This design was run with modified .lib files in place of the original ASAP7 PDK's. Gate delays, capacitances and power were changed (see the excerpt below), so these are not the results of the original ASAP7. The PDK's .lef, .gds and wire RC files are unchanged.

### src/rtl/video_stream_arbiter.sv
// Two-source packet arbiter feeding one video stream: grants whole packets (SOP..EOP),
// latches the granted source's frame geometry, and discards stray non-SOP beats while idle.
module video_stream_arbiter #(
    parameter int unsigned DATA_WIDTH = 8
) (
    input  logic                  clk,
    input  logic                  rst_n,
    input  logic [1:0]            sel_mode,
    input  logic [15:0]           s0_width,
    input  logic [15:0]           s0_height,
    input  logic [3:0]            s0_interlaced,
    input  logic [15:0]           s1_width,
    input  logic [15:0]           s1_height,
    input  logic [3:0]            s1_interlaced,
    input  logic [DATA_WIDTH-1:0] din0_data,
    input  logic                  din0_valid,
    input  logic                  din0_startofpacket,
    input  logic                  din0_endofpacket,
    output logic                  din0_ready,
    input  logic [DATA_WIDTH-1:0] din1_data,
    input  logic                  din1_valid,
    input  logic                  din1_startofpacket,
    input  logic                  din1_endofpacket,
    output logic                  din1_ready,
    output logic [DATA_WIDTH-1:0] dout_data,
    output logic                  dout_valid,
    output logic                  dout_startofpacket,
    output logic                  dout_endofpacket,
    input  logic                  dout_ready,
    output logic [15:0]           video_width,
    output logic [15:0]           video_height,
    output logic [3:0]            video_interlaced,
    output logic [1:0]            grant,
    output logic [15:0]           drop_cnt
);

    typedef enum logic [2:0] {
        StIdle = 3'b001,
        StGnt0 = 3'b010,
        StGnt1 = 3'b100
    } state_e;

    state_e      state_q;
    logic        last_q;  // 1 = source 1 was granted last
    logic [1:0]  grant_q;
    logic [15:0] width_q;
    logic [15:0] height_q;
    logic [3:0]  interlaced_q;
    logic [15:0] drop_q;

    logic        req0, req1, pick0, pick1;
    logic        drop0, drop1;
    logic [16:0] drop_sum;
    logic [15:0] drop_d;
    logic        eop0_done, eop1_done;

    always_comb begin
        req0      = din0_valid & din0_startofpacket & ((sel_mode == 2'd0) | (sel_mode == 2'd1));
        req1      = din1_valid & din1_startofpacket & ((sel_mode == 2'd0) | (sel_mode == 2'd2));
        // On a tie the source not granted last wins
        pick0     = req0 & (~req1 | last_q);
        pick1     = req1 & ~pick0;
        drop0     = din0_valid & ~din0_startofpacket;
        drop1     = din1_valid & ~din1_startofpacket;
        drop_sum  = {1'b0, drop_q} + 17'(drop0) + 17'(drop1);
        drop_d    = drop_sum[16] ? 16'hFFFF : drop_sum[15:0];
        eop0_done = din0_valid & dout_ready & din0_endofpacket;
        eop1_done = din1_valid & dout_ready & din1_endofpacket;
    end

    // Idle holds SOP beats at their source and swallows anything else that is valid
    always_comb begin
        dout_data          = '0;
        dout_valid         = 1'b0;
        dout_startofpacket = 1'b0;
        dout_endofpacket   = 1'b0;
        din0_ready         = ~(din0_valid & din0_startofpacket);
        din1_ready         = ~(din1_valid & din1_startofpacket);
        case (state_q)
            StGnt0: begin
                dout_data          = din0_data;
                dout_valid         = din0_valid;
                dout_startofpacket = din0_startofpacket;
                dout_endofpacket   = din0_endofpacket;
                din0_ready         = dout_ready;
                din1_ready         = 1'b0;
            end
            StGnt1: begin
                dout_data          = din1_data;
                dout_valid         = din1_valid;
                dout_startofpacket = din1_startofpacket;
                dout_endofpacket   = din1_endofpacket;
                din0_ready         = 1'b0;
                din1_ready         = dout_ready;
            end
            default: ;
        endcase
    end

    always_ff @(posedge clk or negedge rst_n) begin
        if (!rst_n) begin
            state_q      <= StIdle;
            last_q       <= 1'b1;
            grant_q      <= 2'b00;
            width_q      <= '0;
            height_q     <= '0;
            interlaced_q <= '0;
            drop_q       <= '0;
        end else begin
            case (state_q)
                StIdle: begin
                    drop_q <= drop_d;
                    if (pick0) begin
                        state_q      <= StGnt0;
                        grant_q      <= 2'b01;
                        last_q       <= 1'b0;
                        width_q      <= s0_width;
                        height_q     <= s0_height;
                        interlaced_q <= s0_interlaced;
                    end else if (pick1) begin
                        state_q      <= StGnt1;
                        grant_q      <= 2'b10;
                        last_q       <= 1'b1;
                        width_q      <= s1_width;
                        height_q     <= s1_height;
                        interlaced_q <= s1_interlaced;
                    end
                end
                StGnt0: begin
                    if (eop0_done) begin
                        state_q <= StIdle;
                        grant_q <= 2'b00;
                    end
                end
                StGnt1: begin
                    if (eop1_done) begin
                        state_q <= StIdle;
                        grant_q <= 2'b00;
                    end
                end
                default: begin
                    state_q <= StIdle;
                    grant_q <= 2'b00;
                end
            endcase
        end
    end

    assign grant            = grant_q;
    assign video_width      = width_q;
    assign video_height     = height_q;
    assign video_interlaced = interlaced_q;
    assign drop_cnt         = drop_q;

endmodule

### config.mk
export PLATFORM = asap7
export DESIGN_NAME = video_stream_arbiter
export DESIGN_NICKNAME = d
export VERILOG_FILES = /design/src/rtl/video_stream_arbiter.sv
export SDC_FILE = /design/constraint.sdc
export NUM_CORES = 1
export LEC_CHECK = 0
export BC_NLDM_LIB_FILES = /design/modified/asap7sc7p5t_AO_RVT_FF_nldm_211120.lib /design/modified/asap7sc7p5t_INVBUF_RVT_FF_nldm_220122.lib /design/modified/asap7sc7p5t_OA_RVT_FF_nldm_211120.lib /design/modified/asap7sc7p5t_SIMPLE_RVT_FF_nldm_211120.lib /design/modified/asap7sc7p5t_SEQ_RVT_FF_nldm_220123.lib
export BUFFER_PORTS_ARGS = -buffer_cell BUFx2_ASAP7_75t_R
export CAP_MARGIN = 0
export CORE_ASPECT_RATIO = 0.8
export CORE_UTILIZATION = 52
export CORNER = BC
export CTS_BUF_LIST = BUFx4_ASAP7_75t_R BUFx8_ASAP7_75t_R
export DETAILED_ROUTE_END_ITERATION = 10
export PLACE_DENSITY = 0.82
export SLEW_MARGIN = 20
export SYNTH_ARGS = -nofsm -noshare
export SYNTH_HDL_FRONTEND = slang
export SYNTH_SLANG_ARGS = --single-unit
### constraint.sdc
# times in ps, capacitances in fF
create_clock -name clk -period 340 [get_ports clk]
set_clock_uncertainty 20 [all_clocks]
set_input_delay 17 -clock clk [delete_from_list [all_inputs] [get_ports clk]]
set_output_delay 17 -clock clk [all_outputs]
set_load 5 [all_outputs]
### asap7_excerpts/config.mk
# From asap7/config.mk (excerpt)
# The design's config.mk overrides what is set with ?=.
export DONT_USE_CELLS          = *x1p*_ASAP7* *xp*_ASAP7*
export DONT_USE_CELLS          += SDF* ICG*
export MIN_ROUTING_LAYER       ?= M2
export MIN_CLK_ROUTING_LAYER   ?= M4
export MAX_ROUTING_LAYER       ?= M7
### asap7_excerpts/tech.lef
# From asap7/lef/asap7_tech_1x_201209.lef (excerpt)
LAYER M2
  TYPE ROUTING ;
  DIRECTION HORIZONTAL ;
  WIDTH 0.018 ;
  PITCH 0.045 0.036 ;
END M2
LAYER M3
  TYPE ROUTING ;
  DIRECTION VERTICAL ;
  PITCH 0.036 ;
  WIDTH 0.018 ;
END M3
LAYER M4
  TYPE ROUTING ;
  DIRECTION HORIZONTAL ;
  PITCH 0.048 ;
  WIDTH 0.024 ;
END M4
LAYER M5
  TYPE ROUTING ;
  DIRECTION VERTICAL ;
  PITCH 0.048 ;
  WIDTH 0.024 ;
END M5
LAYER M6
  TYPE ROUTING ;
  DIRECTION HORIZONTAL ;
  PITCH 0.064 ;
  WIDTH 0.032 ;
END M6
LAYER M7
  TYPE ROUTING ;
  DIRECTION VERTICAL ;
  PITCH 0.064 ;
  WIDTH 0.032 ;
  TYPE ROUTING ;
  DIRECTION VERTICAL ;
END M7
# From asap7/lef/asap7sc7p5t_28_R_1x_220121a.lef (excerpt)
SITE asap7sc7p5t
  CLASS CORE ;
  SIZE 0.054 BY 0.270 ;
END asap7sc7p5t
### asap7_excerpts/setRC.tcl
# From asap7/setRC.tcl (excerpt)
# Resistance in kohm and capacitance in fF, per um of wire. Final timing uses extracted values instead.
set_layer_rc -layer M2 -resistance 4.62311E-02 -capacitance 1.84542E-01
set_layer_rc -layer M3 -resistance 3.63251E-02 -capacitance 1.53955E-01
set_layer_rc -layer M4 -resistance 2.03083E-02 -capacitance 1.89434E-01
set_layer_rc -layer M5 -resistance 1.93005E-02 -capacitance 1.71593E-01
set_layer_rc -layer M6 -resistance 1.18619E-02 -capacitance 1.76146E-01
set_layer_rc -layer M7 -resistance 1.25311E-02 -capacitance 1.47030E-01
set_wire_rc -signal -resistance 3.23151E-02 -capacitance 1.73323E-01
set_wire_rc -clock -resistance 5.13971E-02 -capacitance 1.44549E-01
### asap7_excerpts/modified/cells.lib
/* modified .lib (not the original values) */
/* An excerpt, not the whole library; the values are the modified ones that the flow read. It holds,
   for a selection of cell families, the type with the most instances after synthesis. It also
   covers part of the worst setup path after layout. Delay tables are given for some arcs of that
   path, cut to the rows and columns near its slews and loads. Of an arc's conditions, only those
   that set its delay on the path are kept. The other tables are samples, cut to their first index
   points. Units and nominal conditions, the same in each file, are given once. Other cells,
   attributes and tables are omitted. */
/* /design/modified/asap7sc7p5t_AO_RVT_FF_nldm_211120.lib (modified) */
library (asap7sc7p5t_AO_RVT_FF_nldm_211120) {
  delay_model : table_lookup;
  capacitive_load_unit (1,ff);
  leakage_power_unit : "1pW";
  time_unit : "1ps";
  voltage_unit : "1V";
  nom_voltage : 0.77;
  lu_table_template (delay_template_7x7_x1) {
    variable_1 : input_net_transition;
    variable_2 : total_output_net_capacitance;
  }
  power_lut_template (power_template_7x7_x1) {
    variable_1 : input_transition_time;
    variable_2 : total_output_net_capacitance;
  }
  cell (AO21x1_ASAP7_75t_R) {
    area : 0.08748;
    leakage_power () {
      value : 147.627;
    }
    pin (Y) {
      direction : output;
      function : "(A1 * A2) + (B)";
      timing () {
        related_pin : "B";
        timing_sense : positive_unate;
        timing_type : combinational;
        when : "(!A1 * A2)";
        cell_fall (delay_template_7x7_x1) {
          index_1 ("10, 20");
          index_2 ("0.72, 1.44, 2.88");
          values ( \
            "18.6768, 21.2111, 25.5973", \
            "21.0996, 23.659, 28.0717" \
          );
        }
      }
      internal_power () {
        related_pin : "B";
        when : "(!A1 * !A2)";
        rise_power (power_template_7x7_x1) {
          index_1 ("5, 10, 20");
          index_2 ("0.72, 1.44, 2.88");
          values ( \
            "0.107124, 0.112164, 0.116534", \
            "0.101981, 0.106127, 0.110651", \
            "0.0989688, 0.102728, 0.107505" \
          );
        }
      }
    }
    pin (A1) {
      direction : input;
      capacitance : 0.539407;
      rise_capacitance : 0.539407;
      fall_capacitance : 0.532089;
    }
    pin (A2) {
      direction : input;
      capacitance : 0.551731;
      rise_capacitance : 0.551731;
      fall_capacitance : 0.551581;
    }
    pin (B) {
      direction : input;
      capacitance : 0.551983;
      rise_capacitance : 0.545332;
      fall_capacitance : 0.551983;
    }
  }
}
/* /design/modified/asap7sc7p5t_INVBUF_RVT_FF_nldm_220122.lib (modified) */
library (asap7sc7p5t_INVBUF_RVT_FF_nldm_211120) {
  lu_table_template (delay_template_7x7_x1) {
    variable_1 : input_net_transition;
    variable_2 : total_output_net_capacitance;
  }
  cell (BUFx2_ASAP7_75t_R) {
    area : 0.0729;
    leakage_power () {
      value : 195.702;
    }
    pin (Y) {
      direction : output;
      function : "A";
      timing () {
        related_pin : "A";
        timing_sense : positive_unate;
        timing_type : combinational;
        cell_fall (delay_template_7x7_x1) {
          index_1 ("5, 10");
          index_2 ("1.44, 2.88, 5.76");
          values ( \
            "23.9772, 27.9338, 34.7636", \
            "26.9091, 30.8687, 37.646" \
          );
        }
      }
    }
    pin (A) {
      direction : input;
      capacitance : 0.744384;
      rise_capacitance : 0.744384;
      fall_capacitance : 0.743951;
    }
  }
  cell (BUFx3_ASAP7_75t_R) {
    area : 0.08748;
    pin (Y) {
      direction : output;
      function : "A";
      timing () {
        related_pin : "A";
        timing_sense : positive_unate;
        timing_type : combinational;
        cell_fall (delay_template_7x7_x1) {
          index_1 ("10, 20, 40, 80, 160");
          index_2 ("1.44, 2.88");
          values ( \
            "24.6827, 27.5674", \
            "30.2036, 33.0815", \
            "38.4079, 41.5164", \
            "49.9729, 53.3393", \
            "65.8083, 69.5329" \
          );
        }
      }
    }
    pin (A) {
      direction : input;
      capacitance : 0.894632;
      rise_capacitance : 0.894442;
      fall_capacitance : 0.894632;
    }
  }
  cell (INVx1_ASAP7_75t_R) {
    area : 0.04374;
    leakage_power () {
      value : 51.8598;
    }
    pin (Y) {
      direction : output;
      function : "!A";
      timing () {
        related_pin : "A";
        timing_sense : negative_unate;
        timing_type : combinational;
        cell_rise (delay_template_7x7_x1) {
          index_1 ("5, 10");
          index_2 ("0.72, 1.44, 2.88");
          values ( \
            "6.8984, 9.52142, 14.6577", \
            "8.86151, 11.755, 16.8682" \
          );
        }
      }
    }
    pin (A) {
      direction : input;
      capacitance : 0.574321;
      rise_capacitance : 0.57429;
      fall_capacitance : 0.574321;
    }
  }
}
/* /design/modified/asap7sc7p5t_OA_RVT_FF_nldm_211120.lib (modified) */
library (asap7sc7p5t_OA_RVT_FF_nldm_211120) {
  lu_table_template (delay_template_7x7_x1) {
    variable_1 : input_net_transition;
    variable_2 : total_output_net_capacitance;
  }
  power_lut_template (power_template_7x7_x1) {
    variable_1 : input_transition_time;
    variable_2 : total_output_net_capacitance;
  }
  cell (OA211x2_ASAP7_75t_R) {
    area : 0.11664;
    pin (Y) {
      direction : output;
      function : "(A1 * B * C) + (A2 * B * C)";
      timing () {
        related_pin : "C";
        timing_sense : positive_unate;
        timing_type : combinational;
        when : "(A1 * A2 * B)";
        cell_fall (delay_template_7x7_x1) {
          index_1 ("40, 80");
          index_2 ("1.44, 2.88, 5.76");
          values ( \
            "37.0937, 39.8721, 44.241", \
            "48.5497, 51.5059, 56.0612" \
          );
        }
      }
    }
    pin (A1) {
      direction : input;
      capacitance : 0.476226;
      rise_capacitance : 0.472242;
      fall_capacitance : 0.476226;
    }
    pin (A2) {
      direction : input;
      capacitance : 0.501969;
      rise_capacitance : 0.501659;
      fall_capacitance : 0.501969;
    }
    pin (B) {
      direction : input;
      capacitance : 0.384575;
      rise_capacitance : 0.384575;
      fall_capacitance : 0.378656;
    }
    pin (C) {
      direction : input;
      capacitance : 0.39359;
      rise_capacitance : 0.39359;
      fall_capacitance : 0.386445;
    }
  }
  cell (OA21x2_ASAP7_75t_R) {
    area : 0.10206;
    leakage_power () {
      value : 234.418;
    }
    pin (Y) {
      direction : output;
      function : "(A1 * B) + (A2 * B)";
      internal_power () {
        related_pin : "B";
        when : "(!A1 * A2)";
        rise_power (power_template_7x7_x1) {
          index_1 ("5, 10, 20");
          index_2 ("1.44, 2.88, 5.76");
          values ( \
            "0.216678, 0.226705, 0.237879", \
            "0.21079, 0.220152, 0.23192", \
            "0.206044, 0.212743, 0.21687" \
          );
        }
      }
    }
    pin (A1) {
      direction : input;
      capacitance : 0.544154;
      rise_capacitance : 0.536906;
      fall_capacitance : 0.544154;
    }
    pin (A2) {
      direction : input;
      capacitance : 0.570671;
      rise_capacitance : 0.570671;
      fall_capacitance : 0.57061;
    }
    pin (B) {
      direction : input;
      capacitance : 0.559962;
      rise_capacitance : 0.559962;
      fall_capacitance : 0.553742;
    }
  }
}
/* /design/modified/asap7sc7p5t_SIMPLE_RVT_FF_nldm_211120.lib (modified) */
library (asap7sc7p5t_SIMPLE_RVT_FF_nldm_250407) {
  lu_table_template (delay_template_7x7) {
    variable_1 : input_net_transition;
    variable_2 : total_output_net_capacitance;
  }
  cell (AND3x1_ASAP7_75t_R) {
    area : 0.08748;
    cell_leakage_power : 102.527;
    leakage_power () {
      value : 102.527;
    }
    pin (Y) {
      direction : output;
      function : "(A * B * C)";
    }
    pin (A) {
      direction : input;
      capacitance : 0.79052;
      rise_capacitance : 0.789431;
      fall_capacitance : 0.79052;
    }
    pin (B) {
      direction : input;
      capacitance : 0.741061;
      rise_capacitance : 0.741061;
      fall_capacitance : 0.727544;
    }
    pin (C) {
      direction : input;
      capacitance : 0.780955;
      rise_capacitance : 0.780955;
      fall_capacitance : 0.766508;
    }
  }
  cell (AND3x4_ASAP7_75t_R) {
    area : 0.20412;
    pin (Y) {
      direction : output;
      function : "(A * B * C)";
      timing () {
        related_pin : "B";
        timing_sense : positive_unate;
        timing_type : combinational;
        cell_fall (delay_template_7x7) {
          index_1 ("10, 20");
          index_2 ("2.88, 5.76, 11.52");
          values ( \
            "25.1975, 28.2894, 33.398", \
            "29.4026, 32.4861, 37.5951" \
          );
        }
      }
    }
    pin (A) {
      direction : input;
      capacitance : 1.31316;
      rise_capacitance : 1.31071;
      fall_capacitance : 1.31316;
    }
    pin (B) {
      direction : input;
      capacitance : 1.25926;
      rise_capacitance : 1.25926;
      fall_capacitance : 1.2202;
    }
    pin (C) {
      direction : input;
      capacitance : 1.30219;
      rise_capacitance : 1.30219;
      fall_capacitance : 1.26179;
    }
  }
  cell (FAx1_ASAP7_75t_R) {
    area : 0.20412;
    cell_leakage_power : 226.871;
    leakage_power () {
      value : 226.871;
    }
    pin (CON) {
      direction : output;
      function : "(!A * !B) + (!A * !CI) + (!B * !CI)";
      timing () {
        related_pin : "A";
        timing_sense : negative_unate;
        timing_type : combinational;
        cell_rise (delay_template_7x7) {
          index_1 ("5, 10");
          index_2 ("0.72, 1.44, 2.88");
          values ( \
            "17.1362, 21.7477, 30.8693", \
            "18.7885, 23.4155, 32.5641" \
          );
        }
      }
    }
    pin (SN) {
      direction : output;
      function : "(A * B * !CI) + (A * !B * CI) + (!A * B * CI) + (!A * !B * !CI)";
    }
    pin (A) {
      direction : input;
      capacitance : 2.45194;
      rise_capacitance : 2.45194;
      fall_capacitance : 2.44968;
    }
    pin (B) {
      direction : input;
      capacitance : 2.69038;
      rise_capacitance : 2.68645;
      fall_capacitance : 2.69038;
    }
    pin (CI) {
      direction : input;
      capacitance : 1.98155;
      rise_capacitance : 1.97885;
      fall_capacitance : 1.98155;
    }
  }
  cell (NAND2x1_ASAP7_75t_R) {
    area : 0.08748;
    cell_leakage_power : 192.05;
    leakage_power () {
      value : 192.05;
    }
    pin (Y) {
      direction : output;
      function : "(!A) + (!B)";
      timing () {
        related_pin : "A";
        timing_sense : negative_unate;
        timing_type : combinational;
        cell_rise (delay_template_7x7) {
          index_1 ("5, 10, 20");
          index_2 ("0.72, 1.44");
          values ( \
            "7.36719, 9.26934", \
            "8.92428, 10.8378", \
            "11.6796, 13.9564" \
          );
        }
      }
    }
    pin (A) {
      direction : input;
      capacitance : 1.3703;
      rise_capacitance : 1.3703;
      fall_capacitance : 1.32754;
    }
    pin (B) {
      direction : input;
      capacitance : 1.3723;
      rise_capacitance : 1.37025;
      fall_capacitance : 1.3723;
    }
  }
  cell (NOR2x1_ASAP7_75t_R) {
    area : 0.08748;
    cell_leakage_power : 113.306;
    leakage_power () {
      value : 113.306;
    }
    pin (Y) {
      direction : output;
      function : "(!A * !B)";
      timing () {
        related_pin : "A";
        timing_sense : negative_unate;
        timing_type : combinational;
        cell_rise (delay_template_7x7) {
          index_1 ("5, 10");
          index_2 ("0.72, 1.44, 2.88");
          values ( \
            "12.2187, 15.6206, 22.2742", \
            "14.4134, 17.9239, 24.6108" \
          );
        }
      }
    }
    pin (A) {
      direction : input;
      capacitance : 0.936918;
      rise_capacitance : 0.905365;
      fall_capacitance : 0.936918;
    }
    pin (B) {
      direction : input;
      capacitance : 0.949603;
      rise_capacitance : 0.949603;
      fall_capacitance : 0.947918;
    }
  }
  cell (OR4x1_ASAP7_75t_R) {
    area : 0.10206;
    cell_leakage_power : 130.434;
    leakage_power () {
      value : 130.434;
    }
    pin (Y) {
      direction : output;
      function : "(A) + (B) + (C) + (D)";
      timing () {
        related_pin : "A";
        timing_sense : positive_unate;
        timing_type : combinational;
        cell_rise (delay_template_7x7) {
          index_1 ("5, 10");
          index_2 ("0.72, 1.44, 2.88");
          values ( \
            "9.36426, 11.2977, 14.9238", \
            "10.7023, 12.638, 16.2747" \
          );
        }
      }
    }
    pin (A) {
      direction : input;
      capacitance : 0.56496;
      rise_capacitance : 0.56496;
      fall_capacitance : 0.563627;
    }
    pin (B) {
      direction : input;
      capacitance : 0.527735;
      rise_capacitance : 0.517844;
      fall_capacitance : 0.527735;
    }
    pin (C) {
      direction : input;
      capacitance : 0.526607;
      rise_capacitance : 0.515713;
      fall_capacitance : 0.526607;
    }
    pin (D) {
      direction : input;
      capacitance : 0.542181;
      rise_capacitance : 0.530336;
      fall_capacitance : 0.542181;
    }
  }
  cell (TIEHIx1_ASAP7_75t_R) {
    area : 0.04374;
    cell_leakage_power : 1.83347;
    leakage_power () {
      value : 1.83347;
    }
    pin (H) {
      direction : output;
      function : "1";
    }
  }
  cell (XNOR2x2_ASAP7_75t_R) {
    area : 0.16038;
    cell_leakage_power : 228.46;
    leakage_power () {
      value : 228.46;
    }
    pin (Y) {
      direction : output;
      function : "(A * B) + (!A * !B)";
      timing () {
        related_pin : "A";
        timing_sense : non_unate;
        timing_type : combinational;
        cell_rise (delay_template_7x7) {
          index_1 ("5, 10");
          index_2 ("1.44, 2.88");
          values ( \
            "20.5279, 22.7727", \
            "21.6718, 23.9219" \
          );
        }
      }
    }
    pin (A) {
      direction : input;
      capacitance : 1.28787;
      rise_capacitance : 1.28024;
      fall_capacitance : 1.28787;
    }
    pin (B) {
      direction : input;
      capacitance : 1.20706;
      rise_capacitance : 1.20706;
      fall_capacitance : 1.09268;
    }
  }
}
/* /design/modified/asap7sc7p5t_SEQ_RVT_FF_nldm_220123.lib (modified) */
library (asap7sc7p5t_SEQ_RVT_FF_nldm_220123) {
  lu_table_template (delay_template_7x7) {
    variable_1 : input_net_transition;
    variable_2 : total_output_net_capacitance;
  }
  power_lut_template (passive_power_template_7x1) {
    variable_1 : input_transition_time;
  }
  cell (DFFASRHQNx1_ASAP7_75t_R) {
    area : 0.37908;
    leakage_power () {
      value : 354.648;
    }
    pin (QN) {
      direction : output;
      function : "IQN";
      timing () {
        related_pin : "CLK";
        timing_sense : non_unate;
        timing_type : rising_edge;
        cell_fall (delay_template_7x7) {
          index_1 ("20, 40, 80");
          index_2 ("1.44, 2.88, 5.76");
          values ( \
            "66.7131, 76.1377, 90.4877", \
            "72.8918, 82.3027, 96.6643", \
            "81.0991, 90.5153, 104.87" \
          );
        }
      }
    }
    pin (CLK) {
      direction : input;
      capacitance : 0.52831;
      rise_capacitance : 0.52831;
      fall_capacitance : 0.528106;
      internal_power () {
        when : "(!D * !RESETN * !SETN * !QN)";
        rise_power (passive_power_template_7x1) {
          index_1 ("5, 10, 20");
          values ( \
            "0.364605, 0.359329, 0.354219" \
          );
        }
      }
    }
    pin (D) {
      direction : input;
      capacitance : 0.6546;
      rise_capacitance : 0.6546;
      fall_capacitance : 0.651537;
    }
    pin (RESETN) {
      direction : input;
      capacitance : 0.843054;
      rise_capacitance : 0.843054;
      fall_capacitance : 0.840318;
    }
    pin (SETN) {
      direction : input;
      capacitance : 1.22268;
      rise_capacitance : 1.22022;
      fall_capacitance : 1.22268;
    }
    ff (IQN,IQNN) {
      clear : "!SETN";
      clocked_on : "CLK";
      next_state : "!D";
      preset : "!RESETN";
    }
  }
}
Results with the modified .lib:
# ---- Cells and area after synthesis, for the excerpt's cell types
# lib_cell count total_area_um2
set synth_cell_usage {}
lappend synth_cell_usage {DFFASRHQNx1 56 21.228}
lappend synth_cell_usage {INVx1 53 2.318}
lappend synth_cell_usage {AO21x1 48 4.199}
lappend synth_cell_usage {AND3x1 43 3.762}
lappend synth_cell_usage {OA21x2 38 3.878}
lappend synth_cell_usage {BUFx2 24 1.750}
lappend synth_cell_usage {OR4x1 8 0.816}
lappend synth_cell_usage {NOR2x1 8 0.700}
lappend synth_cell_usage {BUFx3 5 0.437}
lappend synth_cell_usage {NAND2x1 5 0.437}
lappend synth_cell_usage {AND3x4 1 0.204}
lappend synth_cell_usage {FAx1 1 0.204}
lappend synth_cell_usage {XNOR2x2 1 0.160}
lappend synth_cell_usage {OA211x2 1 0.117}
lappend synth_cell_usage {TIEHIx1 1 0.044}
lappend synth_cell_usage {{other types (20)} 108 15.674}
lappend synth_cell_usage {{all cells} 401 55.929}

# ---- Cell delays on the worst setup path of the routed design
# Loads are pin plus wire capacitance. Wire resistance can move a delay away from a plain table lookup.
dict set report layout_launch {
  path_type {register to register}
  launch_clk_at_ps 84.2
}
# lib_cell pins edge_in_out wire_delay_in_ps in_slew_ps load_fF cell_delay_ps
set layout_arcs {}
lappend layout_arcs {DFFASRHQNx1 {CLK to QN} {rise to fall} 0.0 39.6 3.79 86.5}
lappend layout_arcs {BUFx3 {A to Y} {fall to fall} 0.3 48.2 1.74 41.4}
lappend layout_arcs {BUFx3 {A to Y} {fall to fall} 0.1 14.0 2.38 28.7}
lappend layout_arcs {AND3x4 {B to Y} {fall to fall} 0.2 13.5 8.84 31.8}
lappend layout_arcs {BUFx6f {A to Y} {fall to fall} 1.6 22.0 28.44 43.3}
lappend layout_arcs {OA211x2 {C to Y} {fall to fall} 12.9 67.9 0.59 43.4}
lappend layout_arcs {AO21x1 {B to Y} {fall to fall} 0.0 11.1 0.79 19.1}
lappend layout_arcs {BUFx2 {A to Y} {fall to fall} 0.1 8.8 0.70 24.2}
dict set report layout_path_end {
  t_arrival_ps 417.9
  required_ps 408.3
  path_slack_ps -9.6
}

Results with the modified .lib:
==> results.py <==
metrics = {
    "outcome": {
        "run_status": "finished with violations",
        "violations": "setup timing",
    },
    "sta": {
        "fin_crit_sh_pct": 103,
        "worst_slew_pin_slew_ps": 205,
        "setup_ws_ps": -9.60,
        "setup_viol": 22,
        "tns_ps": -74.4,
        "clock.fmax_mhz": 2860,
        "period_needed_ps": 350,
        "hold_viol_final": 0,
        "whs_ps": 2.30,
        "grt_setup_unrepaired": "true",
        "drv_slew": 0,
        "relSlewSlack_pct": 36.0,
    },
    "grt": {
        "grt_pass1_vias": 5290,
        "m2_usage_pct": 25.8,
        "top_usage_layer": "M3",
        "grt-ovfl-total": 0,
        "grt_use_total_pct": 12.7,
        "gr-usage-m3_pct": 27.8,
        "grt_use_m4_pct": 4.66,
        "grt_max_degree": 39,
        "grt_pass1_wl_mm": 2.50,
    },
    "critical_path": {
        "worstPathMaxFanout": 37,
        "reg2reg_depth": 7,
        "worstSetupPathType": "reg -> reg",
        "cp_slowest_cell": "DFFASRHQNx1",
        "cp.required_ps": 408,
        "path_cells": "BUFx3, BUFx3, AND3x4, BUFx6f, OA211x2, AO21x1, BUFx2",
        "start_kind": "register",
        "cp_common_cell": "BUFx3",
        "r2r-end": "state_q[2]$_DFFE_PN0P_",
        "critPathMaxStageDelay_ps": 87,
        "critPathBufInv": 4,
        "crit_path_end_kind": "register",
        "worst_ep_arrival_time_ps": 418,
        "r2r_start": "state_q[1]$_DFFE_PN0P_",
        "critPathTopFamily": "buffers and inverters",
        "reg2reg_slack_ps": -10,
    },
    "hold_path": {
        "hold_start": "s1_width[0]",
        "whs_path_depth": 6,
        "min_path_type": "in -> reg",
        "hold_end": "video_width[0]$_DFFE_PN0P_",
    },
    "place": {
        "gp_congestion": 0.569,
        "dp_hpwl_mm": 1.02,
        "pre_cts_slack_ps": 24.1,
        "dp.cells": 661,
        "port_buffers": 165,
    },
    "yosys": {
        "ys_seq_area_share_pct": 38.0,
        "synthCells": 401,
        "yosysWarnings": 1,
        "syn_area_per_cell_um2": 0.139,
        "ys_seq_elements": 56,
        "syn_area_um2": 55.9,
        "yosys.area.top_type_share_pct": 38.0,
        "synth.area.top_cells": "DFFASRHQNx1 38%, OA31x2 14%, AO21x1 7.5%, OA21x2 6.9%, AND3x1 6.7%",
        "async_flop_share_pct": 100,
        "post-synth-top-count-cell": "DFFASRHQNx1",
        "synth_ff_type": "DFFASRHQNx1",
        "synthTopCellsByCount": "56 x DFFASRHQNx1, 53 x INVx1, 48 x AO21x1, 43 x AND3x1, 38 x OA21x2",
        "synth.distinct_cells": 35,
        "yosysTopAreaCell": "DFFASRHQNx1",
    },
    "detailed_routing": {
        "wl_m4_um": 305,
        "dr.pass1.iters": 3,
        "wl_m2_um": 556,
        "m3WireLength_mm": 1.06,
        "ant_nets": 0,
        "route.detailed.drc": 0,
        "drt_iter0_markers": 115,
        "viasPerCell": 6.83,
        "vias": 6198,
        "wl_per_cell_um": 2.24,
        "wl_mm": 2.03,
    },
    "die": {
        "row_count": 34,
        "start_util_pct": 52.7,
        "core-area_um2": 106,
        "fp.dieH_um": 11.3,
        "die-area_um2": 153,
        "pin_count": 166,
        "fp.dieW_um": 13.6,
    },
    "clocking": {
        "ctsHtreeMaxLevel": 2,
        "cts_root_buf": "BUFx4",
        "clkSinkCount": 56,
        "insertion_delay_ps": 86,
        "ctsLongestPathBuffers": 2,
        "cts_tree": "built",
        "cts_buffers": 5,
        "clk_pin_slew_ps": 44,
    },
    "power": {
        "p_leak_uw": 0.0934,
        "powerDensity_mw_per_mm2": 14300,
        "irDropWorstVdd_uv": 3810,
    },
    "finish": {
        "nFillCells": 389,
        "insertedDiodeCount": 0,
        "post-route-util_pct": 83.5,
        "fin_nets": 938,
        "drive_gt1_share_pct": 63.2,
        "fin_cells": 907,
        "area_growth_pct": 58.3,
    },
    "flow_run": {
        "max_cap_violations": 0,
    },
}
[worst max-delay path by stage]
stage               slack [ps]                    start  depth (start not counted)                      end
floorplan                   25  drop_cnt[0]$_DFFE_PN0P_                          7  drop_cnt[2]$_DFFE_PN0P_
global placement            29       din1_startofpacket                          9  drop_cnt[4]$_DFFE_PN0P_
detailed placement          24       din1_startofpacket                          9  drop_cnt[4]$_DFFE_PN0P_
CTS                        -10   state_q[1]$_DFFE_PN0P_                          5               din0_ready
global route               -18   state_q[1]$_DFFE_PN0P_                          5               din0_ready
finish                     -10   state_q[1]$_DFFE_PN0P_                          7   state_q[2]$_DFFE_PN0P_
[cells by family after synthesis]
family                   after synthesis  synth area share (%)
other                                  1                0.0782
buffers and inverters                 95                  10.4
adder cells (fa/ha/maj)                1                 0.365
AO/OA/AOI/OAI                        152                  34.9
flip-flops                            56                  38.0
XOR/XNOR                               1                 0.287
AND/OR/NAND/NOR                       95                  16.0
[layout by cell type, fill, tap and decap left out, types with 3 or more instances in the layout]
master / netlist / routed
AOI21x1: 3 / 3
INVx2: 5 / 7
OA31x2: 36 / 36
DFFASRHQNx1: 56 / 56
OR3x1: 7 / 7
AND3x4: 1 / 3
AND3x1: 43 / 41
OA21x2: 38 / 38
BUFx2: 24 / 396
AND2x2: 4 / 4
AO21x1: 48 / 48
OR4x1: 8 / 8
OAI21x1: 3 / 3
TIEHIx1: 1 / 56
AO22x1: 13 / 13
NOR2x1: 8 / 7
OR5x1: 3 / 3
BUFx4: 0 / 5
OR2x2: 7 / 7
NAND2x1: 5 / 5
AO21x2: 9 / 9
INVx1: 53 / 53
BUFx6f: 5 / 3
BUFx3: 5 / 11
[worst min-delay path: stages]
cell and delay, ps:
BUFx2 20, BUFx2 25, BUFx2 24, OA21x2 12, BUFx2 22, OA31x2 16
[report_power, final]
group	switching (uW)	internal, uW
combinational	399	317
clock	85.9	38.5
sequential	48.1	382
total	533	737
[metal layers]
| layer | part of all wire [%] | vias to the layer above |
|---|---|---|
| M1 | - | 2215 |
| M2 | 27 | 3151 |
| M3 | 52 | 706 |
| M4 | 15 | 126 |
| M5 | 5.4 | 0 |
| M6 | 0 | 0 |
| M7 | 0 | - |
[through the flow]
step | total power [uW] | instance area (um^2)
4_1_cts | 1220 | 81.2
5_1_grt | 1300 | 88.6
2_1_floorplan | 913 | 58.3
3_3_place_gp | 1050 | 70.1
6_report | 1270 | 88.6
3_5_place_dp | 1060 | 70.1
[flip-flops by register name, indices dropped and copies added (netlist names)]
register / count
video_width: 16
state_q: 3
last_q: 1
drop_cnt: 16
video_height: 16
video_interlaced: 4
[area by class of cell]
| type | count | area (um^2) | area share [%] |
|---|---|---|---|
| tap | 68 | 1.98 | 2.24 |
| tie | 56 | 2.45 | 2.77 |
| clock buffer | 5 | 0.510 | 0.576 |
| timing repair buffer | 410 | 30.3 | 34.2 |
| multi-input combinational | 249 | 29.1 | 32.9 |
| sequential | 56 | 21.2 | 24.0 |
| clock inverter | 3 | 0.204 | 0.230 |
| inverter | 60 | 2.77 | 3.13 |
[timing repair]
action                     in CTS  in global routing
pin swaps                       1                  3
resized for setup               7                  1
setup buffers                   3                  1
hold endpoints to repair       97                 33
setup endpoints to repair      13                 13
hold buffers                  135                 99
Power figures use the tool's default switching activity.
